File: config.mk
export PLATFORM = asap7
export DESIGN_NAME = instruktions_holer
export DESIGN_NICKNAME = d
export VERILOG_FILES = /design/src/rtl/instruktions_holer.sv
export SDC_FILE = /design/constraint.sdc
export NUM_CORES = 1
export LEC_CHECK = 0
export ABC_AREA = 1
export BUFFER_PORTS_ARGS = -buffer_cell BUFx2_ASAP7_75t_R
export CAP_MARGIN = 20
export CELL_PAD_IN_SITES_DETAIL_PLACEMENT = 0
export CELL_PAD_IN_SITES_GLOBAL_PLACEMENT = 1
export CORE_MARGIN = 1
export CORE_UTILIZATION = 30
export CORNER = BC
export CTS_CLUSTER_DIAMETER = 10
export CTS_CLUSTER_SIZE = 24
export DETAILED_ROUTE_END_ITERATION = 7
export PLACE_DENSITY = 0.59
export SYNTH_ARGS = -nofsm -noshare
export SYNTH_HDL_FRONTEND = slang
export SYNTH_SLANG_ARGS = --single-unit
File: constraint.sdc
# times in ps, capacitances in fF
create_clock -name Takt -period 405 [get_ports Takt]
set_input_delay 0 -clock Takt [delete_from_list [all_inputs] [get_ports Takt]]
set_output_delay 0 -clock Takt [all_outputs]
set_load 10 [all_outputs]
File: src/rtl/instruktions_holer.sv
// Instruction fetch stage of the Hans processor: non-pipelined fetch of one
// 32-bit word per instruction, handshake with memory, PC sequencing and jumps.
module instruktions_holer #(
  parameter logic [31:0] START_ADRESSE = 32'h0000_0000
) (
  input  logic        Takt,
  input  logic        Reset,
  output logic        SpeicherAnfrage,
  output logic [31:0] SpeicherAdresse,
  input  logic [31:0] SpeicherDaten,
  input  logic        SpeicherBereit,
  output logic [31:0] Instruktion,
  output logic        DekodierSignal,
  output logic [31:0] BefehlsZaehler,
  input  logic        Weiter,
  input  logic        SprungAktiv,
  input  logic [31:0] SprungZiel,
  output logic [31:0] BefehlsAnzahl
);

  typedef enum logic [1:0] {
    ANFRAGE     = 2'd0,
    AUSGABE     = 2'd1,
    AUSFUEHRUNG = 2'd2
  } state_t;

  state_t      state_q, state_d;
  logic [31:0] pc_q, pc_d;
  logic [31:0] instr_q, instr_d;
  logic [31:0] bz_q, bz_d;
  logic [31:0] anzahl_q, anzahl_d;
  logic        anfrage_q, anfrage_d;
  logic        dekod_q, dekod_d;

  // Request and strobe are registered from the next state so they line up
  // with the state they belong to; a response is only accepted while the
  // request is actually on the bus (not in the first cycle after reset).
  always_comb begin
    state_d   = state_q;
    pc_d      = pc_q;
    instr_d   = instr_q;
    bz_d      = bz_q;
    anzahl_d  = anzahl_q;
    anfrage_d = 1'b0;
    dekod_d   = 1'b0;
    case (state_q)
      ANFRAGE: begin
        if (anfrage_q && SpeicherBereit) begin
          instr_d = SpeicherDaten;
          bz_d    = pc_q;
          state_d = AUSGABE;
          dekod_d = 1'b1;
        end else begin
          anfrage_d = 1'b1;
        end
      end
      AUSGABE: begin
        anzahl_d = anzahl_q + 32'd1;
        state_d  = AUSFUEHRUNG;
      end
      AUSFUEHRUNG: begin
        if (Weiter) begin
          pc_d      = SprungAktiv ? SprungZiel : pc_q + 32'd1;
          state_d   = ANFRAGE;
          anfrage_d = 1'b1;
        end
      end
      default: begin
        state_d   = ANFRAGE;
        anfrage_d = 1'b1;
      end
    endcase
  end

  always_ff @(posedge Takt) begin
    if (!Reset) begin
      state_q   <= ANFRAGE;
      pc_q      <= START_ADRESSE;
      instr_q   <= 32'd0;
      bz_q      <= 32'd0;
      anzahl_q  <= 32'd0;
      anfrage_q <= 1'b0;
      dekod_q   <= 1'b0;
    end else begin
      state_q   <= state_d;
      pc_q      <= pc_d;
      instr_q   <= instr_d;
      bz_q      <= bz_d;
      anzahl_q  <= anzahl_d;
      anfrage_q <= anfrage_d;
      dekod_q   <= dekod_d;
    end
  end

  assign SpeicherAnfrage = anfrage_q;
  assign SpeicherAdresse = pc_q;
  assign Instruktion     = instr_q;
  assign DekodierSignal  = dekod_q;
  assign BefehlsZaehler  = bz_q;
  assign BefehlsAnzahl   = anzahl_q;

endmodule

# ---- Word level (Yosys, flattened, before mapping)
# Index checks and enable logic that the tools add are counted.
dict set report classes {
  add_sub_neg 2
  reduce_logical 6
  muxes 8
  n_eq_ne 4
}
# op n
set op_table {}
lappend op_table {{adder 32 x 1 -> 32 bit (second input constant)} 2}
lappend op_table {{two-way mux 32 bit} 1}
lappend op_table {{AND reduction 2 bit} 4}
lappend op_table {{one-hot mux 2 bit (3 select lines)} 1}
lappend op_table {{two-way mux 2 bit} 2}
lappend op_table {{inequality test 2 bit (second input constant)} 2}
lappend op_table {{two-way mux 1 bit} 3}
lappend op_table {{one-hot mux 1 bit (3 select lines)} 1}
lappend op_table {{equality test 2 x 1 -> 1 bit (second input constant)} 1}
lappend op_table {{equality test 2 bit (second input constant)} 1}
lappend op_table {{logical NOT 2 bit} 1}
lappend op_table {{logical AND 1 bit} 1}
dict set report totals {
  ff_bits 132
  output_inout_bits 130
  inputBits 69
  wordCells 27
}

# ---- Logic depth before layout (Yosys ltp)
# Gate-level depths: netlist of the first run.
dict set report logic_depth {
  depth_word 3
  ltp_mapped 10
  depth_no_buf 10
}

# ---- Worst setup path before layout of the first run
# OpenSTA, ideal clock, no wires.
dict set report synth_path {
  kind {register to register}
  from {register anzahl_q[4], in the netlist BefehlsAnzahl[4]}
  to {register anzahl_q[27], in the netlist BefehlsAnzahl[27]}
  required_ps 391.1
  stages_incl_launch_ff 9
  arrival_time_ps 191.8
  n_path_buf 0
  path_slack_ps 199.3
  cell_sequence {DFFHQNx1 > INVx1 > NAND2x1 > NOR2x1 > NAND2x1 > NOR2x1 > NOR2x1 > OAI21x1 > AOI21x1}
}
dict set report synth_between {
  elab_chain_cells 1
}
# item line
set synth_lines {}
lappend synth_lines {{start: declaration} 31} ;# logic [31:0] anzahl_q, anzahl_d;
lappend synth_lines {{start signal: assignment} 89} ;# anzahl_q <= anzahl_d;
lappend synth_lines {{adder 32 x 1 -> 32 bit} 58} ;# anzahl_d = anzahl_q + 32'd1;
# Every way passes these cells.
# A chain may end at the register's enable or synchronous reset.

# ---- Final worst setup path of the first run
dict set report layout_path {
  from {register state_q[1]}
  to {register pc_q[5], in the netlist SpeicherAdresse[5]}
}
dict set report layout_between {
  elab_chain_cells 2
}
# item line
set layout_lines {}
lappend layout_lines {{start: declaration} 27} ;# state_t state_q, state_d;
lappend layout_lines {{start signal: assignment} 85} ;# state_q <= state_d;
lappend layout_lines {{equality test 2 bit} 46} ;# case (state_q)
lappend layout_lines {{AND reduction 2 bit (no source line)} -}
lappend layout_lines {{end signal: assignment} 86} ;# pc_q <= pc_d;
lappend layout_lines {{end: declaration} 28} ;# logic [31:0] pc_q, pc_d;
# Every way passes these cells.

==> reports/results.tsv, run 1 <==
metric	value	unit
total_vias_in_the_final_route	9268	
max_freq	3.68	GHz
start_kind	flop	
max_slew_violation_count	0	
holdCritPathClass	in -> reg	
htree_num_levels	4	
yosysTopAreaCellShare	35.4	%
ys_ff_latch	132	
p_leak	94.6	nW
coreArea	358	sq um
rows	70	
grt_max_degree	54	
dominantRegCellSynth	DFFHQNx1_ASAP7_75t_R	
synth_sequential_area_ratio	35.4	%
die-height	21.0	um
timing.critical_path.cells	INVx2 -> AND3x1 -> BUFx3 -> INVx2 -> AO21x1 -> AO21x1 -> BUFx2 -> AND3x1 -> BUFx2	
wire_per_inst	1.89	um
timing.final.setup_violations	0	
relative_slew_slack	55.2	%
status	completed	
internal_power	1.00	mW
synthesis.yosys.warnings	1	
layout-drive-gt1-share	50.7	%
final.min_clock_period	272	ps
grt-ovfl-total	0	
yosysTopAreaCell	DFFHQNx1_ASAP7_75t_R	
timing.critical_path.fanout_max	33	
antenna-diode-count	0	
first_pass_iters	4	
numClockSinks	132	
cts-resized-gates	0	
final.setup.tns	0	ps
detail_route.iter0.violations	89	
detail_routed_via_count_per_cell	6.10	
yosysUniqueCellTypes	31	
dp.final_hpwl	2.01	mm
cts.reportedPaths.clkPinSlew	14	ps
critPathSlowestCell	INVx2_ASAP7_75t_R	
power.sequential.fraction	38.3	%
timing.clock.skew	4.57	ps
die_area	442	sq um
io_pins	199	
hold_depth	4	
initial_utilization	30.3	%
remaining_drc_errors	0	
place.port_buffers	198	
setup_repair_after_global_routing_missed_its_margin	false	
ant_nets_after_route	0	
p_sw_share	29.8	%
cts-buffers-inserted	17	
synthesis.nets	981	
final_core_utilization	41.9	%
cts-root-to-sink-buffers	2	
setup.worst_path.end_class	flop	
max-cap-violations	0	
final.period_utilization	67.2	%
worst-slew-pin-transition	144	ps
grt_pass1_vias	8922	
crit_path_max_incr_delay	61	ps
gr-usage-all-layers	7.98	%
clk-insertion-delay-late	64	ps
power.clock.fraction	41.3	%
cts_tree	built	
gp_congestion	0.549	
comb_power_share	20.3	%
required	462	ps
synth.top_cells.by_count	NAND2x1_ASAP7_75t_R (164), INVx1_ASAP7_75t_R (144), DFFHQNx1_ASAP7_75t_R (132)	
synthTopCellsByArea	DFFHQNx1_ASAP7_75t_R (35%), NAND2x1_ASAP7_75t_R (13%), OA211x2_ASAP7_75t_R (7.4%)	
hold_violations	0	
cellPowerDensity	9490	mW/mm^2
syn_avg_cell_area	0.119	sq um
timing.critical_path.arrival	329	ps
final_net_count	1435	
die_width	21.0	um
crit_type	reg -> reg	
total_switching_power	0.425	mW
postSynthCellCount	912	
cts_root_buf	BUFx4_ASAP7_75t_R	
postRouteWirelength	2.87	mm
synthesis.area	109	sq um
global_route_wire_length_before_repair	4.45	mm
worst_r2r_path_depth	9	
synth.most_common_cell	NAND2x1_ASAP7_75t_R	
vdd_drop_max	4.91	mV
area_delta_synth_final	38.4	%
synthArstFlopShare	0	%
==> repair_timing <==
action                    CTS  global route
hold buffers              250            23
hold endpoints to repair   81            22
setup buffers               0             0
==> power by group through the flow <==
stage	Clock [mW]	Combinational (mW)	Sequential (mW)
after global routing	0.616	0.302	0.547
after detailed placement	0	0.236	0.561
after CTS	0.599	0.286	0.546
after global placement	0	0.236	0.562
final	0.589	0.290	0.546
after floorplan	0	0.186	0.560
==> cells by family after synthesis <==
group           after synthesis  share of synthesized area [%]
simple gates                366                           32.2
buf+inv                     194                           9.22
xor+xnor                      6                          0.886
flops                       132                           35.4
compound gates              214                           22.3
==> cells in the final DEF, fill, tap and decap left out, types with 3 or more instances in the layout <==
cell,n
OR4x1_ASAP7_75t_R,5
NAND3x1_ASAP7_75t_R,7
DFFHQNx1_ASAP7_75t_R,132
NOR2x1_ASAP7_75t_R,77
INVx5_ASAP7_75t_R,5
BUFx3_ASAP7_75t_R,7
BUFx2_ASAP7_75t_R,471
OAI21x1_ASAP7_75t_R,44
AND2x4_ASAP7_75t_R,3
NOR2x2_ASAP7_75t_R,20
NAND2x1_ASAP7_75t_R,163
AND3x1_ASAP7_75t_R,29
INVx2_ASAP7_75t_R,5
AO21x1_ASAP7_75t_R,21
INVx3_ASAP7_75t_R,5
AND2x2_ASAP7_75t_R,35
OA211x2_ASAP7_75t_R,69
NOR3x1_ASAP7_75t_R,5
OA21x2_ASAP7_75t_R,34
INVx1_ASAP7_75t_R,143
BUFx10_ASAP7_75t_R,16
XOR2x2_ASAP7_75t_R,6
AND4x1_ASAP7_75t_R,6
AOI21x1_ASAP7_75t_R,41
NAND2x2_ASAP7_75t_R,10
==> final timing paths <==
path | startpoint | to | slack (ps)
setup / recovery | state_q[1] | SpeicherAdresse[5] | 133
hold / removal | Reset | BefehlsAnzahl[22] | 4
hold reg to reg | BefehlsAnzahl[10] | BefehlsAnzahl[10] | 44
setup reg to reg | state_q[1] | SpeicherAdresse[5] | 133
==> per-layer routing <==
metal  up-vias  track usage, %  wire (um)
M5           0            2.50        114
M4         125            2.78        209
M7           -               0          0
M3         400            15.2       1300
M2        4924            18.6       1240
M1        3819               -          -
M6           0               0          0
==> final cells by class <==
cell class,instances,area [sq um]
tap,140,4.08
clock buffer,21,4.71
sequential,132,38.5
fill,1982,208
clock inverter,11,1.04
timing repair buffer,479,35.1
inverter,150,6.71
multi-input combinational,586,60.2
==> per-stage QoR <==
stage          setup WS, ps  total power [mW]  hold WS [ps]  instances  area, sq um
3_3_place_gp            159             0.797          20.8       1214          125
4_1_cts                 131              1.43         -14.9       1496          149
2_1_floorplan           199             0.745          6.13        912          109
3_5_place_dp            158             0.797          21.5       1214          125
6_report                133              1.43          3.94       1519          150
5_1_grt                 121              1.47         0.204       1519          150
==> worst max-delay path, delay by kind of cell (launching register included) <==
kind            cells  cell delay [ps]
compound gates      2               49
flops               1               43
buf+inv             5              139
simple gates        2               28
==> sequential cells by signal (all words and copies together), names as in the netlist <==
name	count
BefehlsAnzahl	32
BefehlsZaehler	32
DekodierSignal	1
Instruktion	32
SpeicherAdresse	32
SpeicherAnfrage	1
state_q	2
(Power assumes the default switching activity.)
==> run 2: changes to the inputs <==
==> constraint.sdc (replaced) <==
# times in ps, capacitances in fF
create_clock -name Takt -period 280 [get_ports Takt]
set_input_delay 0 -clock Takt [delete_from_list [all_inputs] [get_ports Takt]]
set_output_delay 0 -clock Takt [all_outputs]
set_load 10 [all_outputs]
==> run 2 against run 1 <==
Critical endpoint is now SpeicherAdresse[19]. Global-route usage is 0.10 points higher. Wire length rose by 1.1%. Power increased by 52%. Largest power group unchanged. First-iteration DRC count is 2.2% higher. Sequential cell count unchanged. Maximum frequency up 21%. Cell area increased by 0.73%.
==> reports/results.tsv, run 2 (synthesized netlist as in run 1, its figures left out) <==
metric	value	unit
relative_slew_slack	68.5	%
fillCellCount	1988	
timing.critical_path.cells	NOR2x2 -> NAND2x2 -> NOR2x1 -> NAND2x2 -> NOR2x1 -> XOR2x2 -> OAI21x1 -> BUFx2 -> AOI21x1 -> BUFx2	
final.setup.tns	0	ps
detail_route.iter0.violations	91	
cts_root_buf	BUFx4_ASAP7_75t_R	
grt-ovfl-total	0	
timing.critical_path.fanout_max	5	
timing.critical_path.arrival	279	ps
clk-insertion-delay-late	63	ps
final.min_clock_period	224	ps
mostFrequentLayoutCell	BUFx2_ASAP7_75t_R	
dpl_cell_area	125	sq um
worst-slew-pin-transition	101	ps
numClockSinks	132	
final.period_utilization	80.1	%
timing.clock.skew	3.95	ps
required	334	ps
total_vias_in_the_final_route	9346	
max-cap-violations	0	
ant_nets_after_route	0	
report.power.total	2.16	mW
die_width	21.0	um
cts-root-to-sink-buffers	2	
cts.reportedPaths.clkPinSlew	13	ps
m2Wirelength	1.30	mm
setup.worst_path.end_class	flop	
max_freq	4.46	GHz
status	completed	
timing.final.setup_violations	0	
m4_wirelength	188	um
rows	70	
most_frequent_cells_in_the_layout	BUFx2_ASAP7_75t_R (468), NAND2x1_ASAP7_75t_R (163), INVx1_ASAP7_75t_R (143), DFFHQNx1_ASAP7_75t_R (132), NOR2x1_ASAP7_75t_R (77)	
detail_routed_via_count_per_cell	6.15	
cts_tree	built	
area_delta_synth_final	39.4	%
antenna-diode-count	0	
stdcell_area	151	sq um
p_leak	96.1	nW
initial_utilization	30.3	%
cts-buffers-inserted	17	
cellPowerDensity	14300	mW/mm^2
postRouteWirelength	2.90	mm
wire_per_inst	1.91	um
vdd_drop_max	6.51	mV
gp_congestion	0.552	
htree_num_levels	4	
setup_repair_after_global_routing_missed_its_margin	false	
io_pins	199	
remaining_drc_errors	0	
first_pass_iters	2	
die-height	21.0	um
layout-drive-gt1-share	50.7	%
gr-usage-all-layers	8.09	%
start_kind	flop	
crit_path_max_incr_delay	47	ps
place.port_buffers	198	
grt_pass1_vias	9295	
final_net_count	1436	
coreArea	358	sq um
max_slew_violation_count	0	
global_route_wire_length_before_repair	4.53	mm
detailroute.wirelength.m3	1.30	mm
dp.final_hpwl	2.06	mm
crit_type	reg -> reg	
die_area	442	sq um
grt_max_degree	46	
critPathSlowestCell	DFFHQNx1_ASAP7_75t_R	
holdCritPathClass	in -> reg	
hold_violations	0	
[run 2: cell types whose count changed in the layout (fill, tap and decap cells not counted)]
cell                previous run  this run
INVx5_ASAP7_75t_R              5         3
BUFx3_ASAP7_75t_R              7         8
BUFx2_ASAP7_75t_R            471       468
BUFx6f_ASAP7_75t_R             1         4
INVx3_ASAP7_75t_R              5         3
BUFx4f_ASAP7_75t_R             0         2
INVx6_ASAP7_75t_R              2         0
BUFx24_ASAP7_75t_R             2         3
BUFx12_ASAP7_75t_R             2         5
[run 2: metal layers]
layer	global-route usage [%]	vias up	share of wire, %
M1	-	3821	-
M2	19.2	5005	45
M3	15.3	394	45
M4	2.57	126	6.5
M5	2.47	0	4.0
M6	0	0	0
M7	0	-	0
[run 2: through the flow]
| stage | worst slack (ps) | instances | util (%) | hold slack [ps] |
|---|---|---|---|---|
| 3_3_place_gp | 81.7 | 1218 | 34.9 | 22.0 |
| 3_5_place_dp | 81.7 | 1218 | 34.9 | 21.5 |
| 5_1_grt | 47.9 | 1520 | 42.3 | 0.786 |
| 6_report | 55.7 | 1520 | 42.3 | 3.91 |
| 4_1_cts | 57.6 | 1501 | 41.9 | -10.9 |
| 2_1_floorplan | 74.3 | 912 | - | 6.13 |
[run 2: final timing paths]
kind,from,end,slack (ps),cells past startpoint
worst max register to register,SpeicherAdresse[0],SpeicherAdresse[19],56,10
worst max-delay path,SpeicherAdresse[0],SpeicherAdresse[19],56,10
worst min register to register,BefehlsAnzahl[10],BefehlsAnzahl[10],45,1
worst min-delay path,SprungZiel[14],SpeicherAdresse[14],4,6
[run 2: area by class of cell]
class / count / area [sq um] / share of cell area (%)
flip-flops and latches: 132 / 38.5 / 25.4
multi-input cells: 586 / 60.2 / 39.7
repair buffers: 480 / 35.4 / 23.4
inverters: 150 / 6.71 / 4.43
clock inverters: 5 / 0.452 / 0.299
well taps: 140 / 4.08 / 2.70
clock buffers: 27 / 6.08 / 4.02
[run 2: critical path: cells and delay by family, from the launching register on]
family          cells  cell delay (ps)
simple gates        5               94
compound gates      2               14
xor+xnor            1               25
buf+inv             2               32
flops               1               47
[run 2: power breakdown]
part           switching [mW]  leakage, nW  internal, mW
clock                   0.326         6.24         0.627
combinational           0.242         68.2         0.176
sequential             0.0264         21.6         0.764
total                   0.595         96.1          1.57
[run 2: timing repair]
item / CTS / global route
endpoints found under the hold margin: 84 / 19
resized for setup: 0 / 0
setup buffers: 0 / 0
hold buffers: 251 / 19
==> run 3: changes to the inputs <==
==> constraint.sdc (replaced) <==
# times in ps, capacitances in fF
create_clock -name Takt -period 210 [get_ports Takt]
set_input_delay 0 -clock Takt [delete_from_list [all_inputs] [get_ports Takt]]
set_output_delay 0 -clock Takt [all_outputs]
set_load 10 [all_outputs]
==> run 3 against run 2 <==
Cell area is 0.88% higher. Worst hold slack worse by 0.19 ps. Wire length is 0.24% lower. Via count is 0.30% higher. Sequential power is 33% higher. Worst setup slack worse by 50 ps. Largest power group unchanged. Critical path depth is 1 lower. Clock skew is 0.41 ps higher. Critical endpoint is now SpeicherAdresse[20].
==> reports/results.tsv, run 3 (synthesized netlist as in run 1, its figures left out) <==
metric	value	unit
status	completed	
htree_num_levels	4	
total_vias_in_the_final_route	9374	
final.period_utilization	97.3	%
max-cap-violations	0	
detail_routed_via_count_per_cell	6.08	
gr-usage-all-layers	8.08	%
antenna-diode-count	0	
holdCritPathClass	in -> reg	
setup_repair_after_global_routing_missed_its_margin	false	
area_of_combinational_cells_with_multiple_inputs	60.2	sq um
cts-root-to-sink-buffers	2	
final.min_clock_period	204	ps
timing.critical_path.cells	NOR2x2 -> NAND2x1 -> NOR2x1 -> NAND3x1 -> XOR2x2 -> OAI21x1 -> BUFx2 -> AOI21x1 -> BUFx2	
crit_type	reg -> reg	
timing.critical_path.arrival	260	ps
vdd_drop_max	7.17	mV
start_kind	flop	
hold_violations	0	
cts_root_buf	BUFx4_ASAP7_75t_R	
comb_power_share	20.5	%
pre_cts_ws	18.0	ps
timing.final.setup_violations	0	
place.port_buffers	198	
numClockSinks	132	
most_frequent_cells_in_the_layout	BUFx2_ASAP7_75t_R (475), NAND2x1_ASAP7_75t_R (162), INVx1_ASAP7_75t_R (143), DFFHQNx1_ASAP7_75t_R (127), NOR2x1_ASAP7_75t_R (77)	
cts-buffers-inserted	17	
gp_congestion	0.547	
initial_utilization	30.3	%
fillCellCount	1969	
first_pass_iters	4	
path_common_cell	BUFx2_ASAP7_75t_R	
dp.final_hpwl	2.09	mm
ant_nets_after_route	0	
grt-ovfl-total	0	
max_slew_violation_count	0	
worst-slew-pin-transition	74.7	ps
setup.worst_path.end_class	flop	
die-height	21.0	um
power.clock.fraction	41.3	%
non_filler_instance_count_after_layout	1541	
io_pins	199	
critical_path.n_buffers_inverters	2	
required	266	ps
timing.critical_path.fanout_max	4	
final_net_count	1457	
die_width	21.0	um
grt_pass1_vias	9006	
area_delta_synth_final	40.6	%
cp_top_family	simple AND/OR/NAND/NOR gates	
cts.reportedPaths.clkPinSlew	13	ps
crit_path_max_incr_delay	51	ps
max_freq	4.90	GHz
remaining_drc_errors	0	
finalWorstSetupSlack	5.76	ps
post_cts.repair.setup_buffers	0	
total_switching_power	0.823	mW
wire_per_inst	1.88	um
power.sequential.fraction	38.2	%
die_area	442	sq um
dpl.cell_count	1232	
coreArea	358	sq um
postRouteWirelength	2.90	mm
p_sw_share	29.9	%
internal_power	1.93	mW
cts_tree	built	
relative_slew_slack	76.6	%
final_core_utilization	42.6	%
register_area	38.6	sq um
timing.clock.skew	4.35	ps
layout-drive-gt1-share	52.0	%
report.power.total	2.76	mW
p_leak	98.2	nW
mostFrequentLayoutCell	BUFx2_ASAP7_75t_R	
final.setup.tns	0	ps
critPathSlowestCell	DFFHQNx2_ASAP7_75t_R	
grt_max_degree	46	
cellPowerDensity	18100	mW/mm^2
clk-insertion-delay-late	64	ps
detail_route.iter0.violations	87	
rows	70	
global_route_wire_length_before_repair	4.52	mm
[run 3: worst reg2reg max path: stages, from the launching register on]
cell and delay (ps):
DFFHQNx2_ASAP7_75t_R 51, NOR2x2_ASAP7_75t_R 16, NAND2x1_ASAP7_75t_R 17, NOR2x1_ASAP7_75t_R 21, NAND3x1_ASAP7_75t_R 20, XOR2x2_ASAP7_75t_R 27, OAI21x1_ASAP7_75t_R 7, BUFx2_ASAP7_75t_R 16
AOI21x1_ASAP7_75t_R 8, BUFx2_ASAP7_75t_R 15
[run 3: timing repair]
action	CTS	global route
hold buffers	254	23
setup endpoints to repair	0	12
resized for setup	0	7
endpoints found under the hold margin	92	24
[run 3: cell type report]
cell class                 instances  share of cell area [%]
clock inverter                    11                   0.678
clock buffer                      21                    3.08
inverter                         150                    4.39
tap                              140                    2.67
multi-input combinational        586                    39.4
sequential                       132                    25.3
timing repair buffer             501                    24.5
[run 3: worst paths after layout]
kind | from | to | slack, ps | cells after the start
setup reg to reg | SpeicherAdresse[9] | SpeicherAdresse[20] | 6 | 9
hold / removal | SprungZiel[6] | SpeicherAdresse[6] | 4 | 7
hold reg to reg | BefehlsAnzahl[10] | BefehlsAnzahl[10] | 45 | 1
setup / recovery | SpeicherAdresse[9] | SpeicherAdresse[20] | 6 | 9
[run 3: layer usage]
metal / wire length, um / vias to the layer above / GRT usage, %
M2: 1280 / 5011 / 19.3
M4: 205 / 120 / 2.57
M1: - / 3863 / -
M5: 117 / 0 / 2.45
M3: 1300 / 380 / 15.3
M7: 0 / - / 0
M6: 0 / 0 / 0
[run 3: through the flow]
step                hold WS, ps  instance area [sq um]
floorplan                  6.13                    109
global placement           20.8                    127
detailed placement         21.4                    127
CTS                       -11.4                    151
global route              0.617                    153
finish                     3.72                    153
[run 3: power groups by stage]
stage	sequential (mW)	combinational [mW]	clock, mW
5_1_grt	1.05	0.589	1.19
4_1_cts	1.05	0.557	1.16
6_report	1.05	0.565	1.14
3_5_place_dp	1.08	0.460	0
2_1_floorplan	1.08	0.358	0
3_3_place_gp	1.08	0.460	0
